Note: the PDK is modified. The flow below ran on ASAP7 with modified .lib files, in which the cells' delays, pin capacitances and power were randomly rescaled. The results are therefore not those of the original ASAP7. The other PDK files (.lef, .gds, wire RC) are unchanged.

## src/rtl/note_sequencer_pkg.sv

```systemverilog
// Shared definitions for the note sequencer: sequencer state encodings,
// the silent frequency word and the channel slot indices in a pattern step.
package note_sequencer_pkg;

  typedef logic [7:0] freq_t;

  localparam logic [1:0] SEQ_IDLE  = 2'd0;
  localparam logic [1:0] SEQ_PLAY  = 2'd1;
  localparam logic [1:0] SEQ_PAUSE = 2'd2;

  localparam freq_t FREQ_SILENT = 8'd0;

  // Channel slot within a step, matching the low two bits of wr_addr.
  localparam logic [1:0] CH_SQ1   = 2'd0;
  localparam logic [1:0] CH_SQ2   = 2'd1;
  localparam logic [1:0] CH_SAW   = 2'd2;
  localparam logic [1:0] CH_NOISE = 2'd3;

endpackage

```

## src/rtl/note_sequencer_pattern_ram.sv

```systemverilog
// Pattern store: STEPS x 4 frequency words, one synchronous write port and
// four asynchronous read ports that all look at the same step.
module pattern_ram
  import note_sequencer_pkg::*;
#(
  parameter  int STEPS = 16,
  localparam int SW    = $clog2(STEPS)
) (
  input  logic          clk,
  input  logic          wr_en,
  input  logic [SW+1:0] wr_addr,
  input  freq_t         wr_data,
  input  logic [SW-1:0] rd_step,
  output freq_t         rd_sq1,
  output freq_t         rd_sq2,
  output freq_t         rd_saw,
  output freq_t         rd_noise
);

  // Contents survive reset so a pattern outlives a sequencer restart.
  freq_t mem [STEPS][4];

  always_ff @(posedge clk) begin
    if (wr_en) begin
      mem[wr_addr[SW+1:2]][wr_addr[1:0]] <= wr_data;
    end
  end

  assign rd_sq1   = mem[rd_step][CH_SQ1];
  assign rd_sq2   = mem[rd_step][CH_SQ2];
  assign rd_saw   = mem[rd_step][CH_SAW];
  assign rd_noise = mem[rd_step][CH_NOISE];

endmodule

```

## src/rtl/note_sequencer.sv

```systemverilog
// Tempo-driven 4-channel pattern sequencer: play/pause/stop FSM, per-step tick
// counter with note gating, and decode of the stored pattern onto freq1..freq4.
module note_sequencer
  import note_sequencer_pkg::*;
#(
  parameter  int STEPS = 16,
  parameter  int TW    = 24,
  localparam int SW    = $clog2(STEPS)
) (
  input  logic          clk,
  input  logic          rst_n,
  input  logic          play,
  input  logic          pause,
  input  logic          stop,
  input  logic [TW-1:0] tempo,
  input  logic [TW-1:0] gate_len,
  input  logic [SW-1:0] last_step,
  input  logic          wr_en,
  input  logic [SW+1:0] wr_addr,
  input  logic [7:0]    wr_data,
  output logic [7:0]    freq1,
  output logic [7:0]    freq2,
  output logic [7:0]    freq3,
  output logic [7:0]    freq4,
  output logic [SW-1:0] step_idx,
  output logic          step_pulse,
  output logic          playing
);

  function automatic logic [TW-1:0] tempo_floor(input logic [TW-1:0] t);
    return (t == '0) ? TW'(1) : t;
  endfunction

  logic [1:0]    state;
  logic [TW-1:0] tick;
  logic [TW-1:0] tempo_q;
  logic [TW-1:0] gate_q;
  logic [SW-1:0] step;
  logic          pulse_q;

  logic          is_play;
  logic          boundary;
  logic [SW-1:0] next_step;
  logic          sounding;
  freq_t         ram_sq1, ram_sq2, ram_saw, ram_noise;

  assign is_play   = (state == SEQ_PLAY);
  assign boundary  = is_play && (tick == tempo_q - TW'(1));
  // Wrap on the loop end or by natural overflow; a loop end lowered below
  // the current step therefore plays on to the last step before wrapping.
  assign next_step = (step == last_step) ? '0 : step + SW'(1);

  always_ff @(posedge clk or negedge rst_n) begin
    if (!rst_n) begin
      state   <= SEQ_IDLE;
      tick    <= '0;
      step    <= '0;
      tempo_q <= TW'(1);
      gate_q  <= '0;
      pulse_q <= 1'b0;
    end else begin
      pulse_q <= 1'b0;
      if (stop) begin
        state <= SEQ_IDLE;
        tick  <= '0;
        step  <= '0;
      end else begin
        case (state)
          SEQ_IDLE: begin
            if (play) begin
              state   <= SEQ_PLAY;
              tick    <= '0;
              step    <= '0;
              tempo_q <= tempo_floor(tempo);
              gate_q  <= gate_len;
              pulse_q <= 1'b1;
            end
          end
          SEQ_PLAY: begin
            // The pausing edge still completes the current cycle of playback,
            // so every step sounds for exactly tempo_q played cycles.
            if (boundary) begin
              tick    <= '0;
              step    <= next_step;
              tempo_q <= tempo_floor(tempo);
              gate_q  <= gate_len;
              pulse_q <= !pause;
            end else begin
              tick <= tick + TW'(1);
            end
            if (pause) begin
              state <= SEQ_PAUSE;
            end
          end
          SEQ_PAUSE: begin
            if (play) begin
              state <= SEQ_PLAY;
            end
          end
          default: state <= SEQ_IDLE;
        endcase
      end
    end
  end

  pattern_ram #(
    .STEPS(STEPS)
  ) u_ram (
    .clk     (clk),
    .wr_en   (wr_en),
    .wr_addr (wr_addr),
    .wr_data (wr_data),
    .rd_step (step),
    .rd_sq1  (ram_sq1),
    .rd_sq2  (ram_sq2),
    .rd_saw  (ram_saw),
    .rd_noise(ram_noise)
  );

  assign sounding   = is_play && (tick < gate_q);
  assign freq1      = sounding ? ram_sq1   : FREQ_SILENT;
  assign freq2      = sounding ? ram_sq2   : FREQ_SILENT;
  assign freq3      = sounding ? ram_saw   : FREQ_SILENT;
  assign freq4      = sounding ? ram_noise : FREQ_SILENT;
  assign step_idx   = step;
  assign playing    = is_play;
  assign step_pulse = pulse_q;

endmodule

```

## config.mk

```make
export PLATFORM = asap7
export DESIGN_NAME = note_sequencer
export DESIGN_NICKNAME = d
export VERILOG_FILES = /design/src/rtl/note_sequencer_pkg.sv /design/src/rtl/note_sequencer_pattern_ram.sv /design/src/rtl/note_sequencer.sv
export SDC_FILE = /design/constraint.sdc
export NUM_CORES = 1
export LEC_CHECK = 0
export BUFFER_PORTS_ARGS = -buffer_cell BUFx2_ASAP7_75t_R
export CORE_MARGIN = 1
export CORE_UTILIZATION = 51
export CORNER = TC
export DETAILED_ROUTE_END_ITERATION = 6
export PLACE_DENSITY = 0.82
export SYNTH_ARGS = -nofsm -noshare
export SYNTH_HDL_FRONTEND = slang
export SYNTH_HIERARCHICAL = 1
export SYNTH_MINIMUM_KEEP_SIZE = 0
export SYNTH_SLANG_ARGS = --single-unit
export TC_NLDM_LIB_FILES = /design/modified/asap7sc7p5t_AO_RVT_TT_nldm_211120.lib /design/modified/asap7sc7p5t_INVBUF_RVT_TT_nldm_220122.lib /design/modified/asap7sc7p5t_OA_RVT_TT_nldm_211120.lib /design/modified/asap7sc7p5t_SIMPLE_RVT_TT_nldm_211120.lib /design/modified/asap7sc7p5t_SEQ_RVT_TT_nldm_220123.lib
```

## constraint.sdc

```tcl
# times in ps, capacitances in fF
create_clock -name clk -period 500 [get_ports clk]
set_input_delay 0 -clock clk [delete_from_list [all_inputs] [get_ports clk]]
set_output_delay 0 -clock clk [all_outputs]
set_load 0.5 [all_outputs]
```

## asap7_excerpts/config.mk

```make
# Excerpt of asap7/config.mk
# The design's config.mk overrides what is set with ?=.
export DONT_USE_CELLS          = *x1p*_ASAP7* *xp*_ASAP7*
export DONT_USE_CELLS          += SDF* ICG*
export MIN_ROUTING_LAYER       ?= M2
export MIN_CLK_ROUTING_LAYER   ?= M4
export MAX_ROUTING_LAYER       ?= M7
```

## asap7_excerpts/tech.lef

```lef
# Excerpt of asap7/lef/asap7_tech_1x_201209.lef
LAYER M1
  TYPE ROUTING ;
  DIRECTION VERTICAL ;
  PITCH 0.036 ;
  WIDTH 0.018 ;
END M1
LAYER M2
  TYPE ROUTING ;
  DIRECTION HORIZONTAL ;
  WIDTH 0.018 ;
  PITCH 0.045 0.036 ;
END M2
LAYER M3
  TYPE ROUTING ;
  DIRECTION VERTICAL ;
  PITCH 0.036 ;
  WIDTH 0.018 ;
END M3
LAYER M4
  TYPE ROUTING ;
  DIRECTION HORIZONTAL ;
  PITCH 0.048 ;
  WIDTH 0.024 ;
END M4
LAYER M5
  TYPE ROUTING ;
  DIRECTION VERTICAL ;
  PITCH 0.048 ;
  WIDTH 0.024 ;
END M5
LAYER M6
  TYPE ROUTING ;
  DIRECTION HORIZONTAL ;
  PITCH 0.064 ;
  WIDTH 0.032 ;
END M6
LAYER M7
  TYPE ROUTING ;
  DIRECTION VERTICAL ;
  PITCH 0.064 ;
  WIDTH 0.032 ;
  TYPE ROUTING ;
  DIRECTION VERTICAL ;
END M7
# Excerpt of asap7/lef/asap7sc7p5t_28_R_1x_220121a.lef
SITE asap7sc7p5t
  CLASS CORE ;
  SIZE 0.054 BY 0.270 ;
END asap7sc7p5t
```

## asap7_excerpts/setRC.tcl

```tcl
# Excerpt of asap7/setRC.tcl
# kohm/um and fF/um, for estimates until the routed wires are extracted.
set_layer_rc -layer M2 -resistance 4.62311E-02 -capacitance 1.84542E-01
set_layer_rc -layer M3 -resistance 3.63251E-02 -capacitance 1.53955E-01
set_layer_rc -layer M4 -resistance 2.03083E-02 -capacitance 1.89434E-01
set_layer_rc -layer M5 -resistance 1.93005E-02 -capacitance 1.71593E-01
set_layer_rc -layer M6 -resistance 1.18619E-02 -capacitance 1.76146E-01
set_layer_rc -layer M7 -resistance 1.25311E-02 -capacitance 1.47030E-01
set_wire_rc -signal -resistance 3.23151E-02 -capacitance 1.73323E-01
set_wire_rc -clock -resistance 5.13971E-02 -capacitance 1.44549E-01
```

## asap7_excerpts/modified/cells.lib

```liberty
/* Modified .lib (not the original ASAP7 values) */
/* An excerpt, not the whole library; the values are the modified ones that the flow read. It holds,
   for a selection of cell families, the type with the most instances after synthesis of run 1. It
   also covers part of the worst setup path after layout of run 1. Delay tables are given for some
   arcs of that path, cut to the rows and columns near its slews and loads. Of an arc's conditions,
   only those that set its delay on the path are kept. The other tables are samples, cut to their
   first index points. All files have the units and conditions of the first. Other cells, attributes
   and tables are omitted. */
/* /design/modified/asap7sc7p5t_AO_RVT_TT_nldm_211120.lib (modified) */
library (asap7sc7p5t_AO_RVT_TT_nldm_211120) {
  delay_model : table_lookup;
  capacitive_load_unit (1,ff);
  leakage_power_unit : "1pW";
  time_unit : "1ps";
  voltage_unit : "1V";
  nom_voltage : 0.7;
  lu_table_template (delay_template_7x7_x1) {
    variable_1 : input_net_transition;
    variable_2 : total_output_net_capacitance;
  }
  cell (AO21x1_ASAP7_75t_R) {
    area : 0.08748;
    leakage_power () {
      value : 71.5865;
    }
    pin (Y) {
      direction : output;
      function : "(A1 * A2) + (B)";
      max_capacitance : 46.08;
      timing () {
        related_pin : "A1";
        timing_sense : positive_unate;
        timing_type : combinational;
        cell_rise (delay_template_7x7_x1) {
          index_1 ("5, 10, 20");
          index_2 ("0.72, 1.44, 2.88");
          values ( \
            "21.877, 26.171, 33.9734", \
            "23.3307, 27.6225, 35.4179", \
            "26.0009, 30.2973, 38.1085" \
          );
        }
      }
    }
    pin (A1) {
      direction : input;
      capacitance : 0.4337;
    }
    pin (A2) {
      direction : input;
      capacitance : 0.444616;
    }
    pin (B) {
      direction : input;
      capacitance : 0.445175;
    }
  }
}
/* /design/modified/asap7sc7p5t_INVBUF_RVT_TT_nldm_220122.lib (modified) */
library (asap7sc7p5t_INVBUF_RVT_TT_nldm_211120) {
  lu_table_template (delay_template_7x7_x1) {
    variable_1 : input_net_transition;
    variable_2 : total_output_net_capacitance;
  }
  cell (BUFx10_ASAP7_75t_R) {
    area : 0.20412;
    pin (Y) {
      direction : output;
      function : "A";
      max_capacitance : 368.64;
      timing () {
        related_pin : "A";
        timing_sense : positive_unate;
        timing_type : combinational;
        cell_fall (delay_template_7x7_x1) {
          index_1 ("20, 40, 80");
          index_2 ("23.04, 46.08, 92.16");
          values ( \
            "44.4781, 55.2571, 75.3581", \
            "53.395, 64.1269, 84.2663", \
            "67.5903, 78.5462, 98.7039" \
          );
        }
      }
    }
    pin (A) {
      direction : input;
      capacitance : 1.26729;
    }
  }
  cell (BUFx2_ASAP7_75t_R) {
    area : 0.0729;
    leakage_power () {
      value : 55.9347;
    }
    pin (Y) {
      direction : output;
      function : "A";
      max_capacitance : 92.16;
    }
    pin (A) {
      direction : input;
      capacitance : 0.560993;
    }
  }
  cell (INVx1_ASAP7_75t_R) {
    area : 0.04374;
    leakage_power () {
      value : 23.0215;
    }
    pin (Y) {
      direction : output;
      function : "!A";
      max_capacitance : 46.08;
    }
    pin (A) {
      direction : input;
      capacitance : 0.508341;
    }
  }
  cell (INVx4_ASAP7_75t_R) {
    area : 0.08748;
    pin (Y) {
      direction : output;
      function : "!A";
      max_capacitance : 184.32;
      timing () {
        related_pin : "A";
        timing_sense : negative_unate;
        timing_type : combinational;
        cell_fall (delay_template_7x7_x1) {
          index_1 ("20, 40");
          index_2 ("2.88, 5.76, 11.52");
          values ( \
            "9.20305, 12.408, 17.341", \
            "12.0532, 16.5347, 23.1717" \
          );
        }
      }
    }
    pin (A) {
      direction : input;
      capacitance : 1.91589;
    }
  }
}
/* /design/modified/asap7sc7p5t_OA_RVT_TT_nldm_211120.lib (modified) */
library (asap7sc7p5t_OA_RVT_TT_nldm_211120) {
  lu_table_template (delay_template_7x7_x1) {
    variable_1 : input_net_transition;
    variable_2 : total_output_net_capacitance;
  }
  power_lut_template (power_template_7x7_x1) {
    variable_1 : input_transition_time;
    variable_2 : total_output_net_capacitance;
  }
  cell (OA211x2_ASAP7_75t_R) {
    area : 0.11664;
    pin (Y) {
      direction : output;
      function : "(A1 * B * C) + (A2 * B * C)";
      max_capacitance : 92.16;
      timing () {
        related_pin : "B";
        timing_sense : positive_unate;
        timing_type : combinational;
        when : "(A1 * A2 * C)";
        cell_fall (delay_template_7x7_x1) {
          index_1 ("80, 160, 320");
          index_2 ("1.44, 2.88");
          values ( \
            "77.072, 82.1721", \
            "103.596, 109.383", \
            "141.843, 148.474" \
          );
        }
      }
    }
    pin (A1) {
      direction : input;
      capacitance : 0.473449;
    }
    pin (A2) {
      direction : input;
      capacitance : 0.501401;
    }
    pin (B) {
      direction : input;
      capacitance : 0.381998;
    }
    pin (C) {
      direction : input;
      capacitance : 0.39232;
    }
  }
  cell (OA21x2_ASAP7_75t_R) {
    area : 0.10206;
    leakage_power () {
      value : 110.25;
    }
    pin (Y) {
      direction : output;
      function : "(A1 * B) + (A2 * B)";
      max_capacitance : 92.16;
      internal_power () {
        related_pin : "B";
        when : "(!A1 * A2)";
        rise_power (power_template_7x7_x1) {
          index_1 ("5, 10, 20");
          index_2 ("1.44, 2.88");
          values ( \
            "0.16305, 0.17093", \
            "0.159574, 0.167216", \
            "0.155646, 0.159184" \
          );
        }
      }
    }
    pin (A1) {
      direction : input;
      capacitance : 0.538043;
    }
    pin (A2) {
      direction : input;
      capacitance : 0.567344;
    }
    pin (B) {
      direction : input;
      capacitance : 0.555474;
    }
  }
}
/* /design/modified/asap7sc7p5t_SIMPLE_RVT_TT_nldm_211120.lib (modified) */
library (asap7sc7p5t_SIMPLE_RVT_TT_nldm_211120) {
  lu_table_template (delay_template_7x7_x1) {
    variable_1 : input_net_transition;
    variable_2 : total_output_net_capacitance;
  }
  power_lut_template (power_template_7x7_x1) {
    variable_1 : input_transition_time;
    variable_2 : total_output_net_capacitance;
  }
  cell (AND3x1_ASAP7_75t_R) {
    area : 0.08748;
    leakage_power () {
      value : 81.6156;
    }
    pin (Y) {
      direction : output;
      function : "(A * B * C)";
      max_capacitance : 46.08;
      timing () {
        related_pin : "C";
        timing_sense : positive_unate;
        timing_type : combinational;
        cell_fall (delay_template_7x7_x1) {
          index_1 ("20, 40, 80");
          index_2 ("2.88, 5.76");
          values ( \
            "22.4919, 30.0768", \
            "27.0721, 34.6818", \
            "33.2587, 40.8908" \
          );
        }
      }
    }
    pin (A) {
      direction : input;
      capacitance : 0.507189;
    }
    pin (B) {
      direction : input;
      capacitance : 0.475593;
    }
    pin (C) {
      direction : input;
      capacitance : 0.474969;
    }
  }
  cell (MAJx2_ASAP7_75t_R) {
    area : 0.13122;
    leakage_power () {
      value : 114.052;
    }
    pin (Y) {
      direction : output;
      function : "(A * B) + (A * C) + (B * C)";
      max_capacitance : 92.16;
      timing () {
        related_pin : "A";
        timing_sense : positive_unate;
        timing_type : combinational;
        cell_rise (delay_template_7x7_x1) {
          index_1 ("5, 10");
          index_2 ("1.44, 2.88");
          values ( \
            "23.551, 27.7301", \
            "25.1542, 29.3249" \
          );
        }
      }
    }
    pin (A) {
      direction : input;
      capacitance : 0.448213;
    }
    pin (B) {
      direction : input;
      capacitance : 0.845782;
    }
    pin (C) {
      direction : input;
      capacitance : 0.719257;
    }
  }
  cell (NAND2x1_ASAP7_75t_R) {
    area : 0.08748;
    leakage_power () {
      value : 56.566;
    }
    pin (Y) {
      direction : output;
      function : "(!A) + (!B)";
      max_capacitance : 46.08;
      timing () {
        related_pin : "A";
        timing_sense : negative_unate;
        timing_type : combinational;
        cell_rise (delay_template_7x7_x1) {
          index_1 ("5, 10, 20");
          index_2 ("0.72, 1.44");
          values ( \
            "7.99037, 10.2728", \
            "9.31123, 11.6686", \
            "12.128, 14.441" \
          );
        }
      }
      internal_power () {
        related_pin : "B";
        rise_power (power_template_7x7_x1) {
          index_1 ("5, 10, 20");
          index_2 ("0.72, 1.44, 2.88");
          values ( \
            "0.201651, 0.209672, 0.216169", \
            "0.193718, 0.200002, 0.207272", \
            "0.18587, 0.190652, 0.197895" \
          );
        }
      }
    }
    pin (A) {
      direction : input;
      capacitance : 0.742637;
    }
    pin (B) {
      direction : input;
      capacitance : 0.742748;
    }
  }
  cell (NOR2x1_ASAP7_75t_R) {
    area : 0.08748;
    leakage_power () {
      value : 54.1614;
    }
    pin (Y) {
      direction : output;
      function : "(!A * !B)";
      max_capacitance : 46.08;
      timing () {
        related_pin : "A";
        timing_sense : negative_unate;
        timing_type : combinational;
        cell_rise (delay_template_7x7_x1) {
          index_1 ("5, 10");
          index_2 ("0.72, 1.44");
          values ( \
            "7.02708, 9.15136", \
            "8.16553, 10.3066" \
          );
        }
      }
    }
    pin (A) {
      direction : input;
      capacitance : 0.801088;
    }
    pin (B) {
      direction : input;
      capacitance : 0.813744;
    }
  }
  cell (OR3x1_ASAP7_75t_R) {
    area : 0.08748;
    leakage_power () {
      value : 43.4661;
    }
    pin (Y) {
      direction : output;
      function : "(A) + (B) + (C)";
      max_capacitance : 46.08;
      timing () {
        related_pin : "A";
        timing_sense : positive_unate;
        timing_type : combinational;
        cell_rise (delay_template_7x7_x1) {
          index_1 ("5, 10, 20");
          index_2 ("0.72, 1.44");
          values ( \
            "17.5622, 21.6018", \
            "19.7741, 23.8061", \
            "23.5691, 27.6108" \
          );
        }
      }
    }
    pin (A) {
      direction : input;
      capacitance : 0.490952;
    }
    pin (B) {
      direction : input;
      capacitance : 0.459041;
    }
    pin (C) {
      direction : input;
      capacitance : 0.459279;
    }
  }
  cell (TIEHIx1_ASAP7_75t_R) {
    area : 0.04374;
    leakage_power () {
      value : 0.622551;
    }
    pin (H) {
      direction : output;
      function : "1";
    }
  }
  cell (XNOR2x2_ASAP7_75t_R) {
    area : 0.16038;
    leakage_power () {
      value : 122.999;
    }
    pin (Y) {
      direction : output;
      function : "(A * B) + (!A * !B)";
      max_capacitance : 92.16;
      timing () {
        related_pin : "A";
        timing_sense : positive_unate;
        timing_type : combinational;
        when : "B";
        cell_rise (delay_template_7x7_x1) {
          index_1 ("5, 10, 20");
          index_2 ("1.44, 2.88");
          values ( \
            "19.4394, 22.72", \
            "20.4643, 23.7446", \
            "22.46, 25.7294" \
          );
        }
      }
    }
    pin (A) {
      direction : input;
      capacitance : 1.04074;
    }
    pin (B) {
      direction : input;
      capacitance : 1.00617;
    }
  }
}
/* /design/modified/asap7sc7p5t_SEQ_RVT_TT_nldm_220123.lib (modified) */
library (asap7sc7p5t_SEQ_RVT_TT_nldm_220123) {
  lu_table_template (delay_template_7x7) {
    variable_1 : input_net_transition;
    variable_2 : total_output_net_capacitance;
  }
  power_lut_template (passive_power_template_7x1) {
    variable_1 : input_transition_time;
  }
  cell (DFFASRHQNx1_ASAP7_75t_R) {
    area : 0.37908;
    pin (QN) {
      direction : output;
      function : "IQN";
      max_capacitance : 46.08;
      timing () {
        related_pin : "CLK";
        timing_sense : non_unate;
        timing_type : rising_edge;
        cell_rise (delay_template_7x7) {
          index_1 ("20, 40, 80");
          index_2 ("1.44, 2.88, 5.76");
          values ( \
            "48.639, 55.3742, 66.5156", \
            "53.0339, 59.7777, 70.9223", \
            "59.2769, 66.0207, 77.1652" \
          );
        }
      }
    }
    pin (CLK) {
      direction : input;
      capacitance : 0.467528;
    }
    pin (D) {
      direction : input;
      capacitance : 0.567296;
    }
    pin (RESETN) {
      direction : input;
      capacitance : 0.747188;
    }
    pin (SETN) {
      direction : input;
      capacitance : 1.09024;
    }
    ff (IQN,IQNN) {
      clear : "!SETN";
      clocked_on : "CLK";
      next_state : "!D";
      preset : "!RESETN";
    }
  }
  cell (DFFHQNx1_ASAP7_75t_R) {
    area : 0.2916;
    leakage_power () {
      value : 103.382;
    }
    pin (QN) {
      direction : output;
      function : "IQN";
      max_capacitance : 46.08;
    }
    pin (CLK) {
      direction : input;
      capacitance : 0.479483;
      internal_power () {
        when : "(!D * !QN)";
        fall_power (passive_power_template_7x1) {
          index_1 ("5, 10");
          values ( \
            "0.745988, 0.741527" \
          );
        }
      }
    }
    pin (D) {
      direction : input;
      capacitance : 0.56441;
    }
    ff (IQN,IQNN) {
      clocked_on : "CLK";
      next_state : "!D";
    }
  }
}
```

(results with the modified .lib)
# Yosys cells after proc, flatten, opt, wreduce, memory -nomap -nowiden
# Memory sizes are Yosys's and may differ from the RTL's.
# Index checks and enable logic that the tools add are counted.
totals:
  reg_bits: 79
  elab_cells: 70
  input_bits: 72
  memories: 1
  output_inout_bits: 38
  ramBits: 512
memory_table:
  columns: ["memory", "depth", "word_bits", "read_ports", "rd_ports_with_merged_regs", "write_ports", "line", "rtl"]
  rows:
  - ["u_ram.mem", 16, 32, 1, 0, 1, "note_sequencer_pattern_ram.sv:21", "freq_t mem [STEPS][4];"]
classes:
  order_cmp: 3
  n_eq_ne: 10
  bitwise: 2
  n_mux: 32
  n_reduce_logical: 13
  addsub: 3
op_table:
  columns: ["cell", "n"]
  rows:
  - ["two-way mux 24 bit", 8]
  - ["case mux 24 bit (2 select lines)", 3]
  - ["two-way mux 8 bit", 5]
  - ["two-way mux 32 bit", 1]
  - ["adder 24 x 1 -> 24 bit (second input constant)", 1]
  - ["equality test 24 bit", 1]
  - ["zero test 24 bit", 1]
  - ["less-than comparator 24 bit", 1]
  - ["subtractor 24 x 1 -> 24 bit (second input constant)", 1]
  - ["demux 8 bit (select 2 bit)", 1]
  - ["two-way mux 4 bit", 4]
  - ["case mux 4 bit (2 select lines)", 1]
  - ["two-way mux 2 bit", 3]
  - ["inequality test 3 bit (second input constant)", 2]
  - ["adder 4 x 1 -> 4 bit (second input constant)", 1]
  - ["equality test 4 bit", 1]
  - ["two-way mux 1 bit", 4]
  - ["case mux 2 bit (2 select lines)", 1]
  - ["AND reduction 2 bit", 2]
  - ["AND reduction 4 bit", 1]
  - ["greater-or-equal comparator 3 bit (second input constant)", 1]
  - ["logical AND 1 bit", 3]
  - ["less-than comparator 3 x 1 -> 1 bit (second input constant)", 1]
  - ["inequality test 3 x 1 -> 1 bit (second input constant)", 1]
  - ["other kinds (14)", 14]

# Depth between registers and ports, before layout
# Gate-level depths: netlist of run 1.
logic_depth:
  ltp_word: 6
  mapped_depth: 11
  ltp_nobuf: 8

# By module
# Netlist of run 1, hierarchy kept.
by_module_without_submodules:
  columns: ["module", "cells_per_inst", "area_per_inst_um2", "n_inst", "seq_area_each_um2"]
  rows:
  - ["pattern_ram", 2869, 355.752, 1, 149.299]
  - ["note_sequencer", 565, 78.819, 1, 29.947]

# Least setup slack after synthesis of run 1
# OpenSTA, ideal clock, no wires.
synth_path:
  kind: "reg2reg"
  start: "reg tempo_q[5]"
  end: "reg step[3] (netlist: step_idx[3])"
  t_required_ps: 493.5
  path_slack_ps: 13.9
  stages_incl_launch_ff: 12
  path_buffers: 3
  setup_time_ps: 6.5
  synth_period_minus_slack_ps: 486.1
  t_arrival_ps: 479.6
  cell_sequence: "DFFASRHQNx1 -> AND3x1 -> BUFx6f -> AOI211x1 -> OR5x1 -> OR5x1 -> OR5x1 -> OR3x1 -> AO21x1 -> BUFx6f -> AO221x1 -> BUFx3"
synth_between:
  elab_chain_cells: 5
synth_lines:
  columns: ["element", "line", "rtl"]
  rows:
  - ["start: declaration", "note_sequencer.sv:36", "logic [TW-1:0] tempo_q;"]
  - ["start signal: assignment", "note_sequencer.sv:74", "tempo_q <= tempo_floor(tempo);"]
  - ["start signal: assignment", "note_sequencer.sv:85", "tempo_q <= tempo_floor(tempo);"]
  - ["subtractor 24 x 1 -> 24 bit", "note_sequencer.sv:48", "assign boundary = is_play && (tick == tempo_q - TW'(1));"]
  - ["equality test 24 bit", "note_sequencer.sv:48", null]
  - ["logical AND 1 bit", "note_sequencer.sv:48", null]
  - ["inequality test 3 x 2 -> 1 bit (no line)", null, null]
  - ["AND reduction 3 bit (no line)", null, null]
  - ["end signal: assignment", "note_sequencer.sv:84", "step <= next_step;"]
  - ["end: declaration", "note_sequencer.sv:38", "logic [SW-1:0] step;"]
# Every way passes these cells.
# A chain may end at the register's enable or synchronous reset.

# Worst setup path after layout of run 1
layout_path:
  start: "reg step[0] (netlist: step_idx[0])"
  end: "out freq3[2]"
layout_between:
  elab_chain_cells: 2
layout_lines:
  columns: ["element", "line", "rtl"]
  rows:
  - ["memory (16 x 32 bit)", null, null]
  - ["via ram_saw[2]", "note_sequencer.sv:45", "freq_t ram_sq1, ram_sq2, ram_saw, ram_noise;"]
  - ["two-way mux 8 bit", "note_sequencer.sv:123", "assign freq3 = sounding ? ram_saw : FREQ_SILENT;"]
  - ["end: declaration", "note_sequencer.sv:23", "output logic [7:0] freq3,"]
# The timed path passes the listed nets, and every way through them passes these cells.

# Use of the excerpt's cells after synthesis of run 1
synth_cell_usage:
  columns: ["cell", "n", "area_um2"]
  rows:
  - ["NAND2x1", 591, 51.701]
  - ["DFFHQNx1", 512, 149.299]
  - ["INVx1", 369, 16.140]
  - ["OA21x2", 290, 29.597]
  - ["AO21x1", 287, 25.107]
  - ["OA211x2", 265, 30.910]
  - ["AND3x1", 257, 22.482]
  - ["BUFx2", 237, 17.277]
  - ["DFFASRHQNx1", 79, 29.947]
  - ["OR3x1", 74, 6.474]
  - ["XNOR2x2", 32, 5.132]
  - ["NOR2x1", 24, 2.100]
  - ["MAJx2", 4, 0.525]
  - ["TIEHIx1", 1, 0.044]
  - ["types not in the excerpt (29)", 412, 47.837]
  - ["all cells", 3434, 434.571]

# Cell delays on the worst setup path of the routed design of run 1
# Loads are pin plus wire capacitance. Wire resistance can move a delay away from a plain table lookup.
layout_launch:
  kind: "reg2out"
  launch_clk_at_ps: 144.0
layout_path_arcs:
  columns: ["cell", "pins", "edges", "wire_delay_in_ps", "in_slew_ps", "fanout", "load_cap_fF", "arc_delay_ps", "out_arrival_ps"]
  rows:
  - ["DFFASRHQNx1", "CLK to QN", "rise to rise", 0.0, 31.2, 2, 3.20, 58.9, 202.8]
  - ["INVx4", "A to Y", "rise to fall", 0.6, 33.9, 6, 7.33, 16.4, 219.8]
  - ["BUFx10", "A to Y", "fall to fall", 1.4, 21.0, 91, 67.52, 44.0, 265.1]
  - ["OA211x2", "B to Y", "fall to fall", 64.1, 206.6, 1, 0.77, 111.9, 441.1]
  - ["OA33x2", "B2 to Y", "fall to fall", 0.1, 24.3, 1, 1.40, 51.2, 492.4]
  - ["AND3x1", "C to Y", "fall to fall", 0.2, 25.8, 1, 4.51, 27.3, 519.9]
  - ["AND3x1", "A to Y", "fall to fall", 2.0, 29.5, 1, 0.89, 17.4, 539.3]
  - ["BUFx3", "A to Y", "fall to fall", 0.1, 9.1, 1, 0.75, 21.5, 561.0]
layout_capture:
  t_arrival_ps: 561.1
  t_required_ps: 500.0
  path_slack_ps: -61.1

(results with the modified .lib)
==> results of run 1 <==
==> worst max-delay path by stage <==
stage	startpoint	to	slack (ps)	cells past startpoint
2_1_floorplan	tempo_q[5]	step_idx[3]	14	11
4_1_cts	tick[1]	freq4[7]	-56	10
5_1_grt	tick[1]	freq2[4]	-63	10
6_report	step_idx[0]	freq3[2]	-61	7
3_3_place_gp	tempo_q[5]	tick[18]	16	9
3_5_place_dp	tempo_q[5]	tick[16]	11	9
==> cells in the mapped netlist, drive strengths merged, types with 40 or more instances <==
| master | n |
|---|---|
| AND2 | 41 |
| AND3 | 257 |
| AO21 | 287 |
| AOI21 | 91 |
| BUF | 314 |
| DFFASRHQN | 79 |
| DFFHQN | 512 |
| INV | 369 |
| NAND2 | 591 |
| OA21 | 290 |
| OA211 | 265 |
| OA33 | 40 |
| OR3 | 74 |
==> routing by layer <==
metal | global-route usage | routed length (µm)
M5 | 0.0230 | 282
M3 | 0.257 | 5190
M4 | 0.0222 | 1300
M2 | 0.293 | 3630
M6 | 0 | 1
M7 | 0 | 0
==> final cells by class <==
| type | instances | share of cell area |
|---|---|---|
| Tie cell | 79 | 0.00720 |
| Clock buffer | 31 | 0.0198 |
| Multi-Input combinational cell | 2159 | 0.446 |
| Timing Repair Buffer | 555 | 0.0941 |
| Inverter | 369 | 0.0340 |
| Clock inverter | 27 | 0.00923 |
| Tap cell | 268 | 0.0163 |
| Sequential cell | 591 | 0.373 |
==> through the flow <==
| stage | util | power (W) |
|---|---|---|
| 3_3_place_gp | 0.516 | 0.00299 |
| 3_5_place_dp | 0.516 | 0.00300 |
| 4_1_cts | 0.568 | 0.00400 |
| 2_1_floorplan | - | 0.00291 |
| 6_report | 0.570 | 0.00403 |
| 5_1_grt | 0.570 | 0.00410 |
==> where the power goes <==
group	leakage (nW)	switching (W)	internal, W
Sequential	57.4	0.000130	0.00217
Clock	7.82	0.000534	0.000480
Combinational	163	0.000275	0.000433
==> logic make-up (layout without fill, tap and decap cells) <==
group                      Yosys count  in the layout  share of synthesized area
other                                1             79                   0.000101
buffers and inverters              683            982                     0.0946
AOI/OAI and AO/OA                 1013           1013                      0.248
DFF                                591            591                      0.412
adders and majority gates            4              4                    0.00121
xor gates and xnor gates            47             47                     0.0173
and+or+nand+nor                   1095           1095                      0.226
==> critical path, cell delays in order (launching register included) <==
cell         delay [ps]
DFFASRHQNx1          59
INVx4                16
BUFx10               44
OA211x2             112
OA33x2               51
AND3x1               27
AND3x1               17
BUFx3                22
==> flip-flops by register name, summed over array words and instances, names as in the netlist <==
| register | flops |
|---|---|
| u_ram/mem | 512 |
| gate_q | 24 |
| tempo_q | 24 |
| tick | 24 |
| step_idx | 4 |
| state | 2 |
| step_pulse | 1 |
==> repair_timing <==
item,in CTS,in global routing
setup buffers,6,12
pin swaps,24,23
setup endpoints to repair,32,107
endpoints found under the hold margin,608,0
cloned,3,3
hold buffers,380,0
==> results.cfg, run 1 <==
[run_status]
status = complete, but fails checks
violations = setup timing

[placement]
place_area_um2 = 434
routabilityCongestion = 0.570
hpwlAfterDp_mm = 5.66
place_ws_ps = 10.9
numPortBuffers = 109
dpl.cell_count = 3617

[synth]
async_reset_ff_frac = 0.134
yosys-top-cells-area = DFFHQNx1, NAND2x1, OA211x2, DFFASRHQNx1, OA21x2
seq_area_frac_synth = 0.412
synthFlopType = DFFHQNx1
syn_area_um2 = 435
syn_inst = 3434
synth_top_area_frac = 0.344
synth-seq-cells = 591
synth_area_leader_cell = DFFHQNx1
syn_avg_cell_area_um2 = 0.127
yosys_warnings = 33
synth_cell_types = 43

[detailed_routing]
drt_pass1_iterations = 6
vias_per_cell = 8.11
ant_nets = 0
drcViolationCount = 0
vias = 33100
drt-total-wl_mm = 10.4
drt_iter0_drc = 1128
avgRoutedWirePerCell_um = 2.55

[cts]
clk_pin_slew_ps = 31
tritoncts = done
cts.sinks = 591
clock-root-buffer = BUFx8
cts_buffers = 31
worstSkewPairLatency_ps = 145
cts_buffer_depth = 3
cts_htree_levels = 1

[setup_path]
endpoint_kind = output port
critPathMaxFanout = 91
crit_arrival_ps = 561
reg2reg_depth = 9
reg2reg_to = gate_q[8]
cp.required_ps = 500
r2r_start = tempo_q[4]
cp-start-kind = flip-flop
reg2reg_slack_ps = 4
path_class = reg -> out

[sta]
max_freq_mhz = 1780
rsz0062_at_grt = yes
timing.final.crit_period_ps = 561
slew_headroom = 0.205
hold_ws_ps = 9.51
max_slew.worst_pin.slew_ps = 254
finalHoldViolations = 0
final.period_utilization = 1.12
finalSetupTns_ps = -1617
layout_setup_ws_ps = -61.1
drv_slew = 0
setup_viol = 32
fin_skew_ps = 12.5

[worst_hold_path]
hold_class = in -> reg
hold_path_depth = 6
hp-start = wr_data[6]
hold_end = u_ram/mem[11][14]

[floorplanning]
initial_utilization = 0.516
die_w_um = 31.2
rows = 107
pin_count = 110
core_area_um2 = 842
die_area_um2 = 973
dieHeight_um = 31.2

[final_layout]
fin_nets = 3858
mostFrequentLayoutCell = NAND2x1
area_delta_synth_final_pct = 10.5
register_area_um2 = 179
fin_area_um2 = 480
layout_common_cells = NAND2x1, DFFHQNx1, BUFx2, INVx1, OA21x2
diodes = 0
finalNonFillerCells = 4079
nFillCells = 3808
multi_input_area_um2 = 214
drive_gt1_frac = 0.350

[flow_run]
maxCapViolCount = 0

[global_route]
grt_use_total = 0.123
grt_remaining_overflow = 0
grt_pass1_wl_mm = 15.5
grt_max_degree = 116
grt_pass1_vias = 28600

[power]
p_leak_nw = 228
p_per_area_nw_per_um2 = 8390
peakVddDrop_mv = 5.05
No activity file was read; power rests on OpenSTA's default activity.
==> inputs of run 2 (changes only) <==
--- a/config.mk
+++ b/config.mk
@@ -11,9 +11,11 @@
 export CORNER = TC
 export DETAILED_ROUTE_END_ITERATION = 6
 export PLACE_DENSITY = 0.82
+export SLEW_MARGIN = 5
 export SYNTH_ARGS = -nofsm -noshare
 export SYNTH_HDL_FRONTEND = slang
 export SYNTH_HIERARCHICAL = 1
 export SYNTH_MINIMUM_KEEP_SIZE = 0
 export SYNTH_SLANG_ARGS = --single-unit
 export TC_NLDM_LIB_FILES = /design/modified/asap7sc7p5t_AO_RVT_TT_nldm_211120.lib /design/modified/asap7sc7p5t_INVBUF_RVT_TT_nldm_220122.lib /design/modified/asap7sc7p5t_OA_RVT_TT_nldm_211120.lib /design/modified/asap7sc7p5t_SIMPLE_RVT_TT_nldm_211120.lib /design/modified/asap7sc7p5t_SEQ_RVT_TT_nldm_220123.lib
+export TNS_END_PERCENT = 5
(results with the modified .lib)
==> results.cfg, run 2 (synthesized netlist as in run 1, its figures left out) <==
[run_status]
status = complete, but fails checks
violations = setup timing

[sta]
hold_ws_ps = 9.25
slew_headroom = 0.181
setup_viol = 37
finalHoldViolations = 0
finalSetupTns_ps = -1607
rsz0062_at_grt = yes
layout_setup_ws_ps = -64.6
final.period_utilization = 1.13
fin_skew_ps = 10.9
max_slew.worst_pin.slew_ps = 262
timing.final.crit_period_ps = 565
drv_slew = 0
max_freq_mhz = 1770

[power]
p_leak_nw = 228
total_power_w = 0.00402
p_per_area_nw_per_um2 = 8390
peakVddDrop_mv = 5.05

[final_layout]
area_delta_synth_final_pct = 10.3
mostFrequentLayoutCell = NAND2x1
layout_common_cells = NAND2x1, DFFHQNx1, BUFx2, INVx1, OA21x2
fin_area_um2 = 480
nFillCells = 3815
largest_reg_flops = 512
fin_nets = 3849
diodes = 0
drive_gt1_frac = 0.349

[global_route]
grt_use_total = 0.123
busiest_layer = M2
grt_pass1_vias = 28600
grt_remaining_overflow = 0
globalRoutem3Util = 0.257
grt_max_degree = 116
grt_pass1_wl_mm = 15.5
grt.m2_usage = 0.293
use_m4 = 0.0222

[detailed_routing]
drt_iter0_drc = 999
vias = 32800
wirelength_m2_mm = 3.56
drt-total-wl_mm = 10.3
wl_m3_mm = 5.13
avgRoutedWirePerCell_um = 2.53
vias_per_cell = 8.05
ant_nets = 0
drt_pass1_iterations = 4
m4_wirelength_mm = 1.35
drcViolationCount = 0

[placement]
numPortBuffers = 109
routabilityCongestion = 0.570
place_area_um2 = 434
hpwlAfterDp_mm = 5.66
place_ws_ps = 10.9

[cts]
worstSkewPairLatency_ps = 145
cts_buffer_depth = 3
tritoncts = done
clk_pin_slew_ps = 29
cts_htree_levels = 1
cts_buffers = 31
clock-root-buffer = BUFx8
cts.sinks = 591

[floorplanning]
die_w_um = 31.2
core_area_um2 = 842
pin_count = 110
initial_utilization = 0.516
dieHeight_um = 31.2
die_area_um2 = 973
rows = 107

[setup_path]
critPathMaxFanout = 91
cp_top_family = compound AO/OA/AOI/OAI gates
endpoint_kind = output port
cp-start-kind = flip-flop
critical_path_buf_inv_count = 3
path_cells = INVx4 > BUFx10 > OA211x2 > OA33x2 > AND3x1 > AND3x1 > BUFx3
slowest_stage = OA211x2
path_class = reg -> out
cp.required_ps = 500
cpPeakStageDelay_ps = 114
crit_arrival_ps = 565
cpMostUsedCell = AND3x1

[flow_run]
maxCapViolCount = 0

[worst_hold_path]
hold_class = in -> reg
## run 2: cell count changes in the layout (fill, tap and decap cells not counted), sizes merged
cell  before  now
BUF      586  577
## run 2: power breakdown
part           total, W  internal [W]  switching (W)
Sequential      0.00231       0.00217       0.000132
Combinational  0.000703      0.000431       0.000272
Clock           0.00101      0.000480       0.000533
## run 2: path summary, 6_finish.rpt
check | from | end | slack, ps | cells past startpoint
max | step_idx[0] | freq3[2] | -65 | 7
min | wr_addr[4] | u_ram/mem[8][1] | 9 | 5
max reg2reg | tempo_q[8] | gate_q[4] | -1 | 9
min reg2reg | u_ram/mem[12][13] | u_ram/mem[12][13] | 55 | 2
max in group asynchronous | rst_n | tempo_q[0] | 378 | 9
min in group asynchronous | rst_n | tempo_q[9] | 34 | 8
## run 2: area by class of cell
cell class,instances,area (µm²),share of cell area
clock buffers,31,9.51,0.0198
flip-flops and latches,591,179,0.374
clock inverters,27,4.43,0.00924
repair buffers,546,44.5,0.0927
inverters,369,16.3,0.0340
multi-input cells,2159,214,0.447
well taps,268,7.81,0.0163
tie cells,79,3.46,0.00721
## run 2: worst reg2reg max path, stage delays in order, from the launching register on
cell	delay, ps
DFFASRHQNx1	79
AND4x1	38
AND4x1	42
XNOR2x2	38
OR5x1	58
OR5x1	73
OA31x2	45
BUFx5	54
NAND2x1	25
OA21x2	30
## run 2: metal layers
| layer | vias to the layer above | part of all wire |
|---|---|---|
| M4 | 220 | 0.13 |
| M3 | 2655 | 0.50 |
| M6 | 2 | 0 |
| M7 | - | 0 |
| M1 | 12200 | - |
| M5 | 4 | 0.025 |
| M2 | 17600 | 0.35 |
## run 2: timing repair
| action | 4_1_cts | 5_1_grt |
|---|---|---|
| pin swaps | 25 | 18 |
| setup endpoints to repair | 32 | 107 |
| hold endpoints to repair | 608 | 0 |
| hold buffers | 380 | 0 |
| setup buffers | 6 | 3 |
| gates cloned | 3 | 3 |
## run 2: per-stage QoR
stage / cells / utilization
floorplan: 3512 / -
finish: 4070 / 0.569
detailed placement: 3617 / 0.516
global placement: 3617 / 0.516
CTS: 4064 / 0.568
global route: 4070 / 0.569
